<file path="src/rtl/vr_fifo_if.sv">
// Valid/ready stream bundle for vr_fifo: upstream push side, downstream pop side,
// plus fill level and the sticky overflow flag.
interface vr_fifo_if #(
  parameter int unsigned WIDTH = 8,
  parameter int unsigned DEPTH = 4
);
  localparam int unsigned CntW = $clog2(DEPTH + 1);

  logic             in_valid;
  logic             in_ready;
  logic [WIDTH-1:0] in_data;
  logic             out_valid;
  logic             out_ready;
  logic [WIDTH-1:0] out_data;
  logic [CntW-1:0]  count;
  logic             drop;

  // Producer/consumer side that talks to the FIFO.
  modport master (
    output in_valid, in_data, out_ready,
    input  in_ready, out_valid, out_data, count, drop
  );

  // The FIFO itself.
  modport slave (
    input  in_valid, in_data, out_ready,
    output in_ready, out_valid, out_data, count, drop
  );
endinterface

</file>
<file path="src/rtl/vr_fifo.sv">
// vr_fifo: first-word-fall-through synchronous FIFO turning the capture-register output
// into a valid/ready stream. Handshake flags depend only on the registered fill count.
// Optional macro VR_FIFO_DROP_EN: in_ready is held at 1 and words arriving while full are
// discarded, setting the sticky drop flag until reset.
module vr_fifo #(
  parameter int unsigned WIDTH = 8,
  parameter int unsigned DEPTH = 4
) (
  input logic      clk,
  input logic      reset,
  vr_fifo_if.slave bus_io
);
  localparam int unsigned PtrW = (DEPTH > 1) ? $clog2(DEPTH) : 1;
  localparam int unsigned CntW = $clog2(DEPTH + 1);
  localparam logic [CntW-1:0] CntFull = CntW'(DEPTH);
  localparam logic [PtrW-1:0] PtrLast = PtrW'(DEPTH - 1);

  logic [WIDTH-1:0] mem_q [DEPTH];
  logic [WIDTH-1:0] mem_d [DEPTH];
  logic [PtrW-1:0]  wr_ptr_q, wr_ptr_d;
  logic [PtrW-1:0]  rd_ptr_q, rd_ptr_d;
  logic [CntW-1:0]  count_q, count_d;
  logic             full, empty, push, pop;

  assign full  = (count_q == CntFull);
  assign empty = (count_q == '0);

  // A full FIFO never accepts a word, even when a pop frees a slot in the same cycle.
  assign push = bus_io.in_valid && !full;
  assign pop  = bus_io.out_valid && bus_io.out_ready;

  assign bus_io.out_valid = !empty;
  assign bus_io.out_data  = mem_q[rd_ptr_q];
  assign bus_io.count     = count_q;

`ifdef VR_FIFO_DROP_EN
  logic drop_q, drop_d;

  assign bus_io.in_ready = 1'b1;
  assign bus_io.drop     = drop_q;

  // Sticky overflow flag: set by any word presented while full.
  always_comb begin
    drop_d = drop_q;
    if (bus_io.in_valid && full) begin
      drop_d = 1'b1;
    end
  end

  // Overflow flag register.
  always_ff @(posedge clk) begin
    if (reset) begin
      drop_q <= 1'b0;
    end else begin
      drop_q <= drop_d;
    end
  end
`else
  assign bus_io.in_ready = !full;
  assign bus_io.drop     = 1'b0;
`endif

  // Next-state for pointers, fill count and storage.
  always_comb begin
    wr_ptr_d = wr_ptr_q;
    rd_ptr_d = rd_ptr_q;
    count_d  = count_q;
    mem_d    = mem_q;
    if (push) begin
      mem_d[wr_ptr_q] = bus_io.in_data;
      wr_ptr_d        = (wr_ptr_q == PtrLast) ? '0 : wr_ptr_q + 1'b1;
    end
    if (pop) begin
      rd_ptr_d = (rd_ptr_q == PtrLast) ? '0 : rd_ptr_q + 1'b1;
    end
    unique case ({push, pop})
      2'b10:   count_d = count_q + 1'b1;
      2'b01:   count_d = count_q - 1'b1;
      default: count_d = count_q;
    endcase
  end

  // Control state registers with synchronous reset.
  always_ff @(posedge clk) begin
    if (reset) begin
      wr_ptr_q <= '0;
      rd_ptr_q <= '0;
      count_q  <= '0;
    end else begin
      wr_ptr_q <= wr_ptr_d;
      rd_ptr_q <= rd_ptr_d;
      count_q  <= count_d;
    end
  end

  // Storage array; contents are meaningless until written, so it carries no reset.
  always_ff @(posedge clk) begin
    mem_q <= mem_d;
  end
endmodule

</file>
<file path="src/flat_wrapper.sv">
// flat-port wrapper written by rule: the top's interface ports become plain ports
module vr_fifo_flat 
#(
  parameter int unsigned WIDTH = 8,
  parameter int unsigned DEPTH = 4
)
  (clk, reset, bus_io_in_valid, bus_io_in_data, bus_io_out_ready, bus_io_in_ready, bus_io_out_valid, bus_io_out_data, bus_io_count, bus_io_drop);
  vr_fifo_if #(.WIDTH(WIDTH), .DEPTH(DEPTH)) bus_io_i ();
  input logic clk;
  input logic reset;
  input wire logic [$bits(bus_io_i.in_valid)-1:0] bus_io_in_valid;
  input wire logic [$bits(bus_io_i.in_data)-1:0] bus_io_in_data;
  input wire logic [$bits(bus_io_i.out_ready)-1:0] bus_io_out_ready;
  output wire logic [$bits(bus_io_i.in_ready)-1:0] bus_io_in_ready;
  output wire logic [$bits(bus_io_i.out_valid)-1:0] bus_io_out_valid;
  output wire logic [$bits(bus_io_i.out_data)-1:0] bus_io_out_data;
  output wire logic [$bits(bus_io_i.count)-1:0] bus_io_count;
  output wire logic [$bits(bus_io_i.drop)-1:0] bus_io_drop;
  assign bus_io_i.in_valid = bus_io_in_valid;
  assign bus_io_i.in_data = bus_io_in_data;
  assign bus_io_i.out_ready = bus_io_out_ready;
  assign bus_io_in_ready = bus_io_i.in_ready;
  assign bus_io_out_valid = bus_io_i.out_valid;
  assign bus_io_out_data = bus_io_i.out_data;
  assign bus_io_count = bus_io_i.count;
  assign bus_io_drop = bus_io_i.drop;
  vr_fifo #(.WIDTH(WIDTH), .DEPTH(DEPTH)) u_core (.clk(clk), .reset(reset), .bus_io(bus_io_i));
endmodule
</file>
<file path="config.mk">
export PLATFORM = ihp-sg13g2
export DESIGN_NAME = vr_fifo_flat
export DESIGN_NICKNAME = d
export VERILOG_FILES = /design/src/rtl/vr_fifo_if.sv /design/src/rtl/vr_fifo.sv /design/src/flat_wrapper.sv
export SDC_FILE = /design/constraint.sdc
export NUM_CORES = 1
export LEC_CHECK = 0
export BUFFER_PORTS_ARGS = -buffer_cell sg13g2_buf_2
export CORE_MARGIN = 24
export CORE_UTILIZATION = 40
export CTS_CLUSTER_SIZE = 6
export DETAILED_ROUTE_END_ITERATION = 7
export GPL_ROUTABILITY_DRIVEN = 0
export SYNTH_ARGS = -nofsm -noshare
export SYNTH_HDL_FRONTEND = slang
export SYNTH_SLANG_ARGS = --single-unit
export TNS_END_PERCENT = 50
</file>
<file path="constraint.sdc">
create_clock -name clk -period 2.2 [get_ports clk]
set_input_delay 0.11 -clock clk [delete_from_list [all_inputs] [get_ports clk]]
set_output_delay 0.11 -clock clk [all_outputs]
set_load 0.02 [all_outputs]
</file>
# After elaboration in Yosys (flattened, before gate mapping)
# Index checks and enable logic that the tools add are counted.
[op_classes]
addsub = 4
mul = 0
n_div = 0
order_cmp = 3
n_eq_ne = 5
shift = 0
muxes = 9
n_bitwise = 2
reduce_logical = 7
[ops]
columns = ["operator", "count"]
rows = [
  ["32-bit bitwise mux", 1],
  ["8-bit two-way mux", 3],
  ["8-bit binary-select mux with 2-bit select", 1],
  ["8-bit demux with 2-bit select", 1],
  ["2-bit equality test, second input constant", 3],
  ["3-bit greater-or-equal comparator, second input constant", 2],
  ["2-bit inverter with 3-bit output", 2],
  ["3-bit case mux with 2 select lines", 1],
  ["2-bit by 1-bit adder with 2-bit output, second input constant", 2],
  ["2-bit two-way mux", 2],
  ["3-bit by 1-bit adder with 3-bit output, second input constant", 1],
  ["3-bit equality test, second input constant", 1],
  ["1-bit logical AND", 3],
  ["3-bit zero test", 1],
  ["3-bit by 1-bit less-than comparator with 1-bit output, second input constant", 1],
  ["3-bit by 1-bit subtractor with 3-bit output, second input constant", 1],
  ["2-bit by 1-bit equality test with 1-bit output, second input constant", 1],
  ["1-bit zero test", 2],
  ["2-bit nonzero test", 1],
]
[totals]
register_bits = 39
latchBits = 0
mem_bits_rw = 0
rom_bits = 0
output_inout_bits = 14
elab_cells = 37
n_memories = 0

# Logic depth before layout (Yosys ltp)
# Gate-level depths: netlist of the first run.
[logic_depth]
ltp_word = 6
mapped_depth = 5
mapped_depth_nobuf = 4

# Least setup slack after synthesis of the first run
# No wires, ideal clock.
[synth_timing]
kind = "reg2reg"
from = "register u_core.count_q[1] (netlist: u_core.bus_io.count[1])"
to = "register u_core.mem_q[16] (netlist bit)"
setup_ns = 0.122
arrival_time_ns = 0.837
required_ns = 2.078
slack_ns = 1.241
stages_incl_launch_ff = 6
n_path_buf = 1
synth_period_minus_slack_ns = 0.959
path_cell_list = "dfrbpq_1 nor2_2 a21oi_2 nor2b_2 buf_8 mux2_1"
[synth_via]
elab_chain_len = 3
[synth_lines]
columns = ["element", "line_no", "rtl"]
rows = [
  ["from (decl)", "vr_fifo.sv:22", "logic [CntW-1:0] count_q, count_d;"],
  ["from (signal assigned)", "vr_fifo.sv:92", "count_q <= count_d;"],
  ["3-bit equality test", "vr_fifo.sv:25", "assign full = (count_q == CntFull);"],
  ["1-bit zero test", "vr_fifo.sv:29", "assign push = bus_io.in_valid && !full;"],
  ["1-bit logical AND", "vr_fifo.sv:29", ""],
  ["to (signal assigned)", "vr_fifo.sv:98", "mem_q <= mem_d;"],
  ["to (decl)", "vr_fifo.sv:18", "logic [WIDTH-1:0] mem_q [DEPTH];"],
]
# No other way between the ends.
# A chain may end at the register's enable or synchronous reset.

# Final worst setup path of the first run
[layout_timing]
from = "register u_core.rd_ptr_q[0]"
to = "output port bus_io_out_data[2]"
[layout_via]
elab_chain_len = 4
[layout_lines]
columns = ["element", "line_no", "rtl"]
rows = [
  ["from (decl)", "vr_fifo.sv:21", "logic [PtrW-1:0] rd_ptr_q, rd_ptr_d;"],
  ["from (signal assigned)", "vr_fifo.sv:91", "rd_ptr_q <= rd_ptr_d;"],
  ["2-bit inverter with 3-bit output (not written as such)", "vr_fifo.sv:33", "assign bus_io.out_data = mem_q[rd_ptr_q];"],
  ["8-bit binary-select mux with 2-bit select", "vr_fifo.sv:33", ""],
  ["8-bit two-way mux (not written as such) (2 in series)", "vr_fifo.sv:33", ""],
  ["to (decl)", "flat_wrapper.sv:16", "output wire logic [$bits(bus_io_i.out_data)-1:0] bus_io_out_data;"],
]
# No other way between the ends. The select of a mux whose other input is x is not followed.

==> results.json, run 1 <==
{
  "timing.final.crit_share_pct": 59.9,
  "path_buf_inv": 2,
  "hpwlAfterDp_mm": 4.26,
  "start_util_pct": 42.5,
  "drive_above_1_share_pct": 20.2,
  "clkTransAtPathRegs_ns": 0.04,
  "ff2ff_setup_slack_ns": 1.07,
  "setup_slack_ns": 0.883,
  "postCtsSetupRepairBufs": 0,
  "wl_per_cell_um": 27.0,
  "worstSetupPathType": "register to output port",
  "rows": 23,
  "grt_usage_pct": 4.11,
  "num_vias": 1126,
  "p_leak_nw": 273,
  "place_inst": 193,
  "layout.nets": 216,
  "root_buffer": "buf_4",
  "drtPass1Iterations": 4,
  "htree_levels": 3,
  "synthTopCellsByArea": "dfrbpq_1, mux2_1, mux4_1",
  "power.density_nw_per_um2": 473,
  "rsz0062_at_grt": "false",
  "cp-end-kind": "output port",
  "synth_top_area_cell": "dfrbpq_1",
  "hold_end": "u_core.bus_io.count[0]",
  "cts_buffers": 9,
  "synth_seq_cells": 39,
  "netlist_area_sq_um": 3390,
  "drc": 0,
  "worstSetupPathDepth": 3,
  "holdPathStages": 2,
  "post_cts_resized": 0,
  "grt_pass1_vias": 1269,
  "antenna_found_initial": 0,
  "fmaxAchievable_mhz": 759,
  "total_power_mw": 1.86,
  "max-cap-violations": 0,
  "cp.arrival_ns": 1.21,
  "status": "complete, no violations",
  "final-instance-count-excl-fill": 203,
  "design_area_sq_um": 3940,
  "pin_count": 26,
  "grt_pass1_wl_mm": 8.59,
  "grt_max_degree": 9,
  "tightest_slew_ns": 0.286,
  "drv_fanout": 0,
  "ys_seq_area_share_pct": 56.4,
  "peakVddDrop_uv": 1790,
  "timing.rr.end": "u_core.mem_q[16]",
  "well_tap_count": 0,
  "fin_setup_tns_ns": 0,
  "fp.dieH_um": 140,
  "synthToLayoutAreaGrowth_pct": 16.2,
  "setup_viol": 0,
  "synth_ff_type": "dfrbpq_1",
  "r2r_start": "u_core.bus_io.count[0]",
  "cpPeakStageDelay_ns": 0.31,
  "insertedDiodeCount": 0,
  "wl_metal2_mm": 3.11,
  "crit_path_start_kind": "register",
  "grt_overflow_total": 0,
  "drv_slew": 0,
  "r2r_cells": 4,
  "postSynthCellCount": 134,
  "clock-sinks": 39,
  "placed_cell_area_sq_um": 3800,
  "vias_per_cell": 5.55,
  "place_ws_ns": 1.06,
  "cp_top_family": "buffers and inverters",
  "clk_latency_ns": 0.22,
  "post-route-util_pct": 49.4,
  "path_max_fanout": 6,
  "cts_buffer_depth": 2,
  "ys_types": 30,
  "required_ns": 2.09,
  "min_from": "reset",
  "ant_nets": 0,
  "crit_chain": "buf_1 -> mux4_1 -> buf_2",
  "metal3_length_mm": 2.29,
  "tritoncts": "done",
  "crit_slowest_cell": "dfrbpq_1",
  "port_buffers": 24,
  "finalHoldViolCount": 0,
  "final_cell_mix": "dfrbpq_1, tiehi, mux2_1",
  "maxSlewHeadroom_pct": 88.6,
  "fin_skew_ns": 0.00536,
  "wl_metal4_um": 77,
  "synth_top_area_share_pct": 56.4,
  "min_path_type": "input port to register",
  "core_area_sq_um": 7970,
  "hold_buffers": 0,
  "dr.first_iter.drc_count": 94,
  "die_area_sq_um": 19600,
  "wirelength_mm": 5.47,
  "yosysWarningCount": 1,
  "dieWidth_um": 140,
  "synth.avg_cell_area_sq_um": 25.3,
  "min_period_ns": 1.32,
  "holdWs_ns": 0.0551
}
-- cell usage after synthesis, types with 2 or more instances --
cell type  count
a21oi_1        3
a21oi_2        2
and2_1         2
buf_1          2
buf_2          2
buf_8          3
dfrbpq_1      39
inv_1          2
mux2_1        33
mux4_1         8
nand2_1        5
nand3_1        4
nor2_1         6
nor2b_1        4
or3_2          2
xnor2_1        2
xor2_1         2
-- registers in the layout, summed over array words and instances (netlist names) --
signal	cells
u_core.rd_ptr_q	2
u_core.wr_ptr_q	2
u_core.bus_io.count	3
u_core.mem_q	32
-- worst max path at each step --
stage | from | to | slack, ns
2_1_floorplan | u_core.bus_io.count[1] | u_core.mem_q[16] | 1.24
3_3_place_gp | u_core.bus_io.count[0] | u_core.mem_q[22] | 1.10
3_5_place_dp | u_core.bus_io.count[0] | u_core.mem_q[23] | 1.06
4_1_cts | u_core.rd_ptr_q[0] | bus_io_out_data[4] | 0.83
5_1_grt | u_core.rd_ptr_q[0] | bus_io_out_data[4] | 0.78
6_report | u_core.rd_ptr_q[0] | bus_io_out_data[2] | 0.88
-- power breakdown --
group	switching, mW	internal (mW)
clock network	0.154	0.151
registers	0.0726	1.21
logic	0.104	0.167
-- metal layers --
metal / vias to the layer above / GRT usage (%) / part of all wire, %
Metal1: 615 / - / -
Metal5: - / 0 / 0
Metal2: 503 / 11.0 / 57
Metal3: 8 / 5.93 / 42
Metal4: 0 / 0.141 / 1.4
-- area by class of cell --
cell class,count,area (sq um)
inverters,2,10.9
tie cells,40,290
clock inverters,1,5.44
clock buffers,9,131
fillers,440,4030
repair buffers,29,254
multi-input cells,83,1340
flip-flops and latches,39,1910
-- cell families after synthesis --
logic type             count (synthesis)  synth area share, %
flip-flops                            39                 56.4
other                                  2                0.428
AND/OR/NAND/NOR                       31                 8.73
AO/OA/AOI/OAI                          7                 2.30
XOR/XNOR                               4                 1.71
multiplexers                          41                 26.7
buffers and inverters                 10                 3.80
Note: power is estimated with default switching activity, not from simulation.
==> run 2: changes to the inputs <==
--- a/config.mk
+++ b/config.mk
@@ -5,6 +5,7 @@
 export SDC_FILE = /design/constraint.sdc
 export NUM_CORES = 1
 export LEC_CHECK = 0
+export ABC_AREA = 1
 export BUFFER_PORTS_ARGS = -buffer_cell sg13g2_buf_2
 export CORE_MARGIN = 24
 export CORE_UTILIZATION = 40
==> constraint.sdc (replaced) <==
create_clock -name clk -period 1.16 [get_ports clk]
set_input_delay 0.058 -clock clk [delete_from_list [all_inputs] [get_ports clk]]
set_output_delay 0.058 -clock clk [all_outputs]
set_load 0.02 [all_outputs]
==> run 2 against run 1 <==
Compared with the run above: worst setup slack worse by 0.76 ns; power up 110%; global-route usage up 0.17 points; first-iteration DRC count down 31%; synthesized cell count up 60%; sequential share of layout area down 1.3 points; largest cell class unchanged; highest routed layer unchanged; wire length up 9.0%; critical path depth up 3; count of clock-buffer cells in the layout unchanged; combinational power rose to 3.3 times the previous value; sequential cell count unchanged; cell count up 45%.
==> results.json, run 2 <==
{
  "status": "complete, no violations",
  "drive_above_1_share_pct": 16.3,
  "insertedDiodeCount": 0,
  "cts_buffers": 9,
  "crit_chain": "nor2_2 -> a21oi_2 -> nand3_1 -> buf_1 -> buf_1 -> o21ai_1",
  "core_area_sq_um": 8010,
  "ant_nets": 0,
  "max-cap-violations": 0,
  "cpPeakStageDelay_ns": 0.24,
  "setup_viol": 0,
  "metal3_length_mm": 2.84,
  "drv_fanout": 0,
  "cp.arrival_ns": 1.13,
  "die_area_sq_um": 19700,
  "tightest_slew_ns": 0.165,
  "crit_slowest_cell": "dfrbpq_1",
  "synth_top_area_share_pct": 56.0,
  "dieWidth_um": 140,
  "wirelength_mm": 5.96,
  "htree_levels": 3,
  "grt_overflow_total": 0,
  "power.density_nw_per_um2": 989,
  "worstSetupPathType": "register to register",
  "crit_top_cell": "buf_1",
  "final_common_cell": "nand2_1",
  "port_buffers": 24,
  "root_buffer": "buf_4",
  "wl_metal2_mm": 3.02,
  "drv_slew": 0,
  "yosysWarningCount": 1,
  "final_cell_mix": "nand2_1, tiehi, dfrbpq_1",
  "r2r_start": "u_core.bus_io.count[0]",
  "wl_per_cell_um": 20.3,
  "synth.avg_cell_area_sq_um": 15.9,
  "post-route-util_pct": 50.5,
  "maxSlewHeadroom_pct": 93.4,
  "required_ns": 1.26,
  "synth_most_common_cell": "nand2_1",
  "synth_seq_cells": 39,
  "netlist_area_sq_um": 3410,
  "synthTopCellsByArea": "dfrbpq_1, nand2_1, o21ai_1",
  "fillerInstances": 499,
  "fp.dieH_um": 140,
  "tritoncts": "done",
  "clk_latency_ns": 0.23,
  "fmaxAchievable_mhz": 964,
  "synth_top_area_cell": "dfrbpq_1",
  "min_from": "bus_io_in_data[4]",
  "path_max_fanout": 5,
  "finalHoldViolCount": 0,
  "p_leak_nw": 259,
  "design_area_sq_um": 4050,
  "dr.first_iter.drc_count": 65,
  "well_tap_count": 0,
  "hold_end": "u_core.mem_q[28]",
  "ff2ff_setup_slack_ns": 0.12,
  "hpwlAfterDp_mm": 4.52,
  "placed_cell_area_sq_um": 3870,
  "drc": 0,
  "grt_usage_pct": 4.28,
  "r2r_cells": 6,
  "ys_types": 21,
  "timing.final.crit_share_pct": 89.5,
  "drtPass1Iterations": 4,
  "fin_skew_ns": 0.00498,
  "cts_buffer_depth": 2,
  "clock-sinks": 39,
  "wl_metal4_um": 103,
  "crit_path_start_kind": "register",
  "min_period_ns": 1.04,
  "layout.nets": 307,
  "holdPathStages": 3,
  "grt_max_degree": 9,
  "synthToLayoutAreaGrowth_pct": 18.6,
  "ys_seq_area_share_pct": 56.0,
  "vias_per_cell": 5.28,
  "clkTransAtPathRegs_ns": 0.04,
  "min_path_type": "input port to register",
  "top_register": "u_core.mem_q",
  "synth_ff_type": "dfrbpq_1",
  "grt_pass1_wl_mm": 9.13,
  "pin_count": 26,
  "rows": 23,
  "grt_pass1_vias": 1558,
  "timing.rr.end": "u_core.mem_q[27]",
  "cp-end-kind": "register",
  "start_util_pct": 42.6,
  "num_vias": 1552,
  "antenna_found_initial": 0,
  "netlist_top_cells_count": "nand2_1, dfrbpq_1, o21ai_1",
  "peakVddDrop_uv": 8170,
  "largest_reg_flops": 32,
  "postSynthCellCount": 215
}
==> run 2: changes by cell type after synthesis, sizes merged, moves of 3 or more <==
cell / previous run / this run
nand2: 6 / 59
mux2: 33 / 0
nor2: 7 / 11
mux4: 8 / 0
a22oi: 0 / 8
buf: 8 / 11
o21ai: 1 / 33
or3: 3 / 0
nor3: 0 / 4
nor2b: 5 / 1
inv: 2 / 19
a21oi: 5 / 19
==> run 2: report_power, final <==
part | internal (mW) | total, mW | switching, mW
Combinational | 0.353 | 0.906 | 0.553
Sequential | 2.35 | 2.51 | 0.153
Clock | 0.287 | 0.591 | 0.304
Total | 2.99 | 4.00 | 1.01
==> run 2: critical path: cells and delay by family (launching register included) <==
kind | cells | cell delay, ns
simple gates | 2 | 0.25
flops | 1 | 0.24
compound gates | 2 | 0.23
buf+inv | 2 | 0.20
==> run 2: through the flow <==
step	hold slack (ns)	setup slack (ns)	setup TNS, ns	power, mW	cells
final	0.0663	0.122	0	4.00	294
after floorplan	0.111	0.137	0	3.12	253
after CTS	0.0532	0.0214	0	4.03	292
after global routing	0.0559	-0.00960	-0.0190	4.24	294
after detailed placement	0.245	0.0391	0	3.43	281
after global placement	0.245	0.148	0	3.41	281
==> run 2: worst max path at each step <==
stage	from	end	cells past startpoint
floorplan	u_core.bus_io.count[0]	u_core.mem_q[16]	7
global placement	u_core.bus_io.count[0]	u_core.mem_q[12]	5
detailed placement	u_core.bus_io.count[0]	u_core.mem_q[30]	5
CTS	u_core.bus_io.count[0]	u_core.mem_q[31]	5
global route	u_core.bus_io.count[0]	u_core.mem_q[3]	7
finish	u_core.bus_io.count[0]	u_core.mem_q[27]	6
==> run 2: timing repair <==
item                                    in CTS  in global routing
gates resized for setup                      0                  4
hold buffers                                 1                  0
endpoints found under the setup margin       0                 23
hold endpoints to repair                     1                  0
setup buffers                                0                  2
==> run 2: routing by layer <==
metal	vias to the layer above	global-route usage, %	part of all wire (%)
Metal3	18	7.47	48
Metal2	678	9.91	51
Metal4	0	0	1.7
Metal1	856	-	-
Metal5	-	0	0
==> run 2: cell families (layout without fill, tap and decap cells) <==
| logic type | count (synthesis) | in the layout | share of synthesized area [%] |
|---|---|---|---|
| AND/OR/NAND/NOR | 82 | 82 | 18.9 |
| AO/OA/AOI/OAI | 60 | 60 | 16.4 |
| flip-flops | 39 | 39 | 56.0 |
| buffers and inverters | 30 | 71 | 7.55 |
| other | 2 | 40 | 0.425 |
| XOR/XNOR | 2 | 2 | 0.850 |
==> run 2: layout make-up <==
class                   count  area, sq um  share of cell area, %
inverters                  19          105                   2.60
repair buffers             42          368                   9.09
multi-input cells         144         1240                   30.6
clock inverters             1         5.44                  0.134
clock buffers               9          131                   3.23
flip-flops and latches     39         1910                   47.2
tie cells                  40          290                   7.17
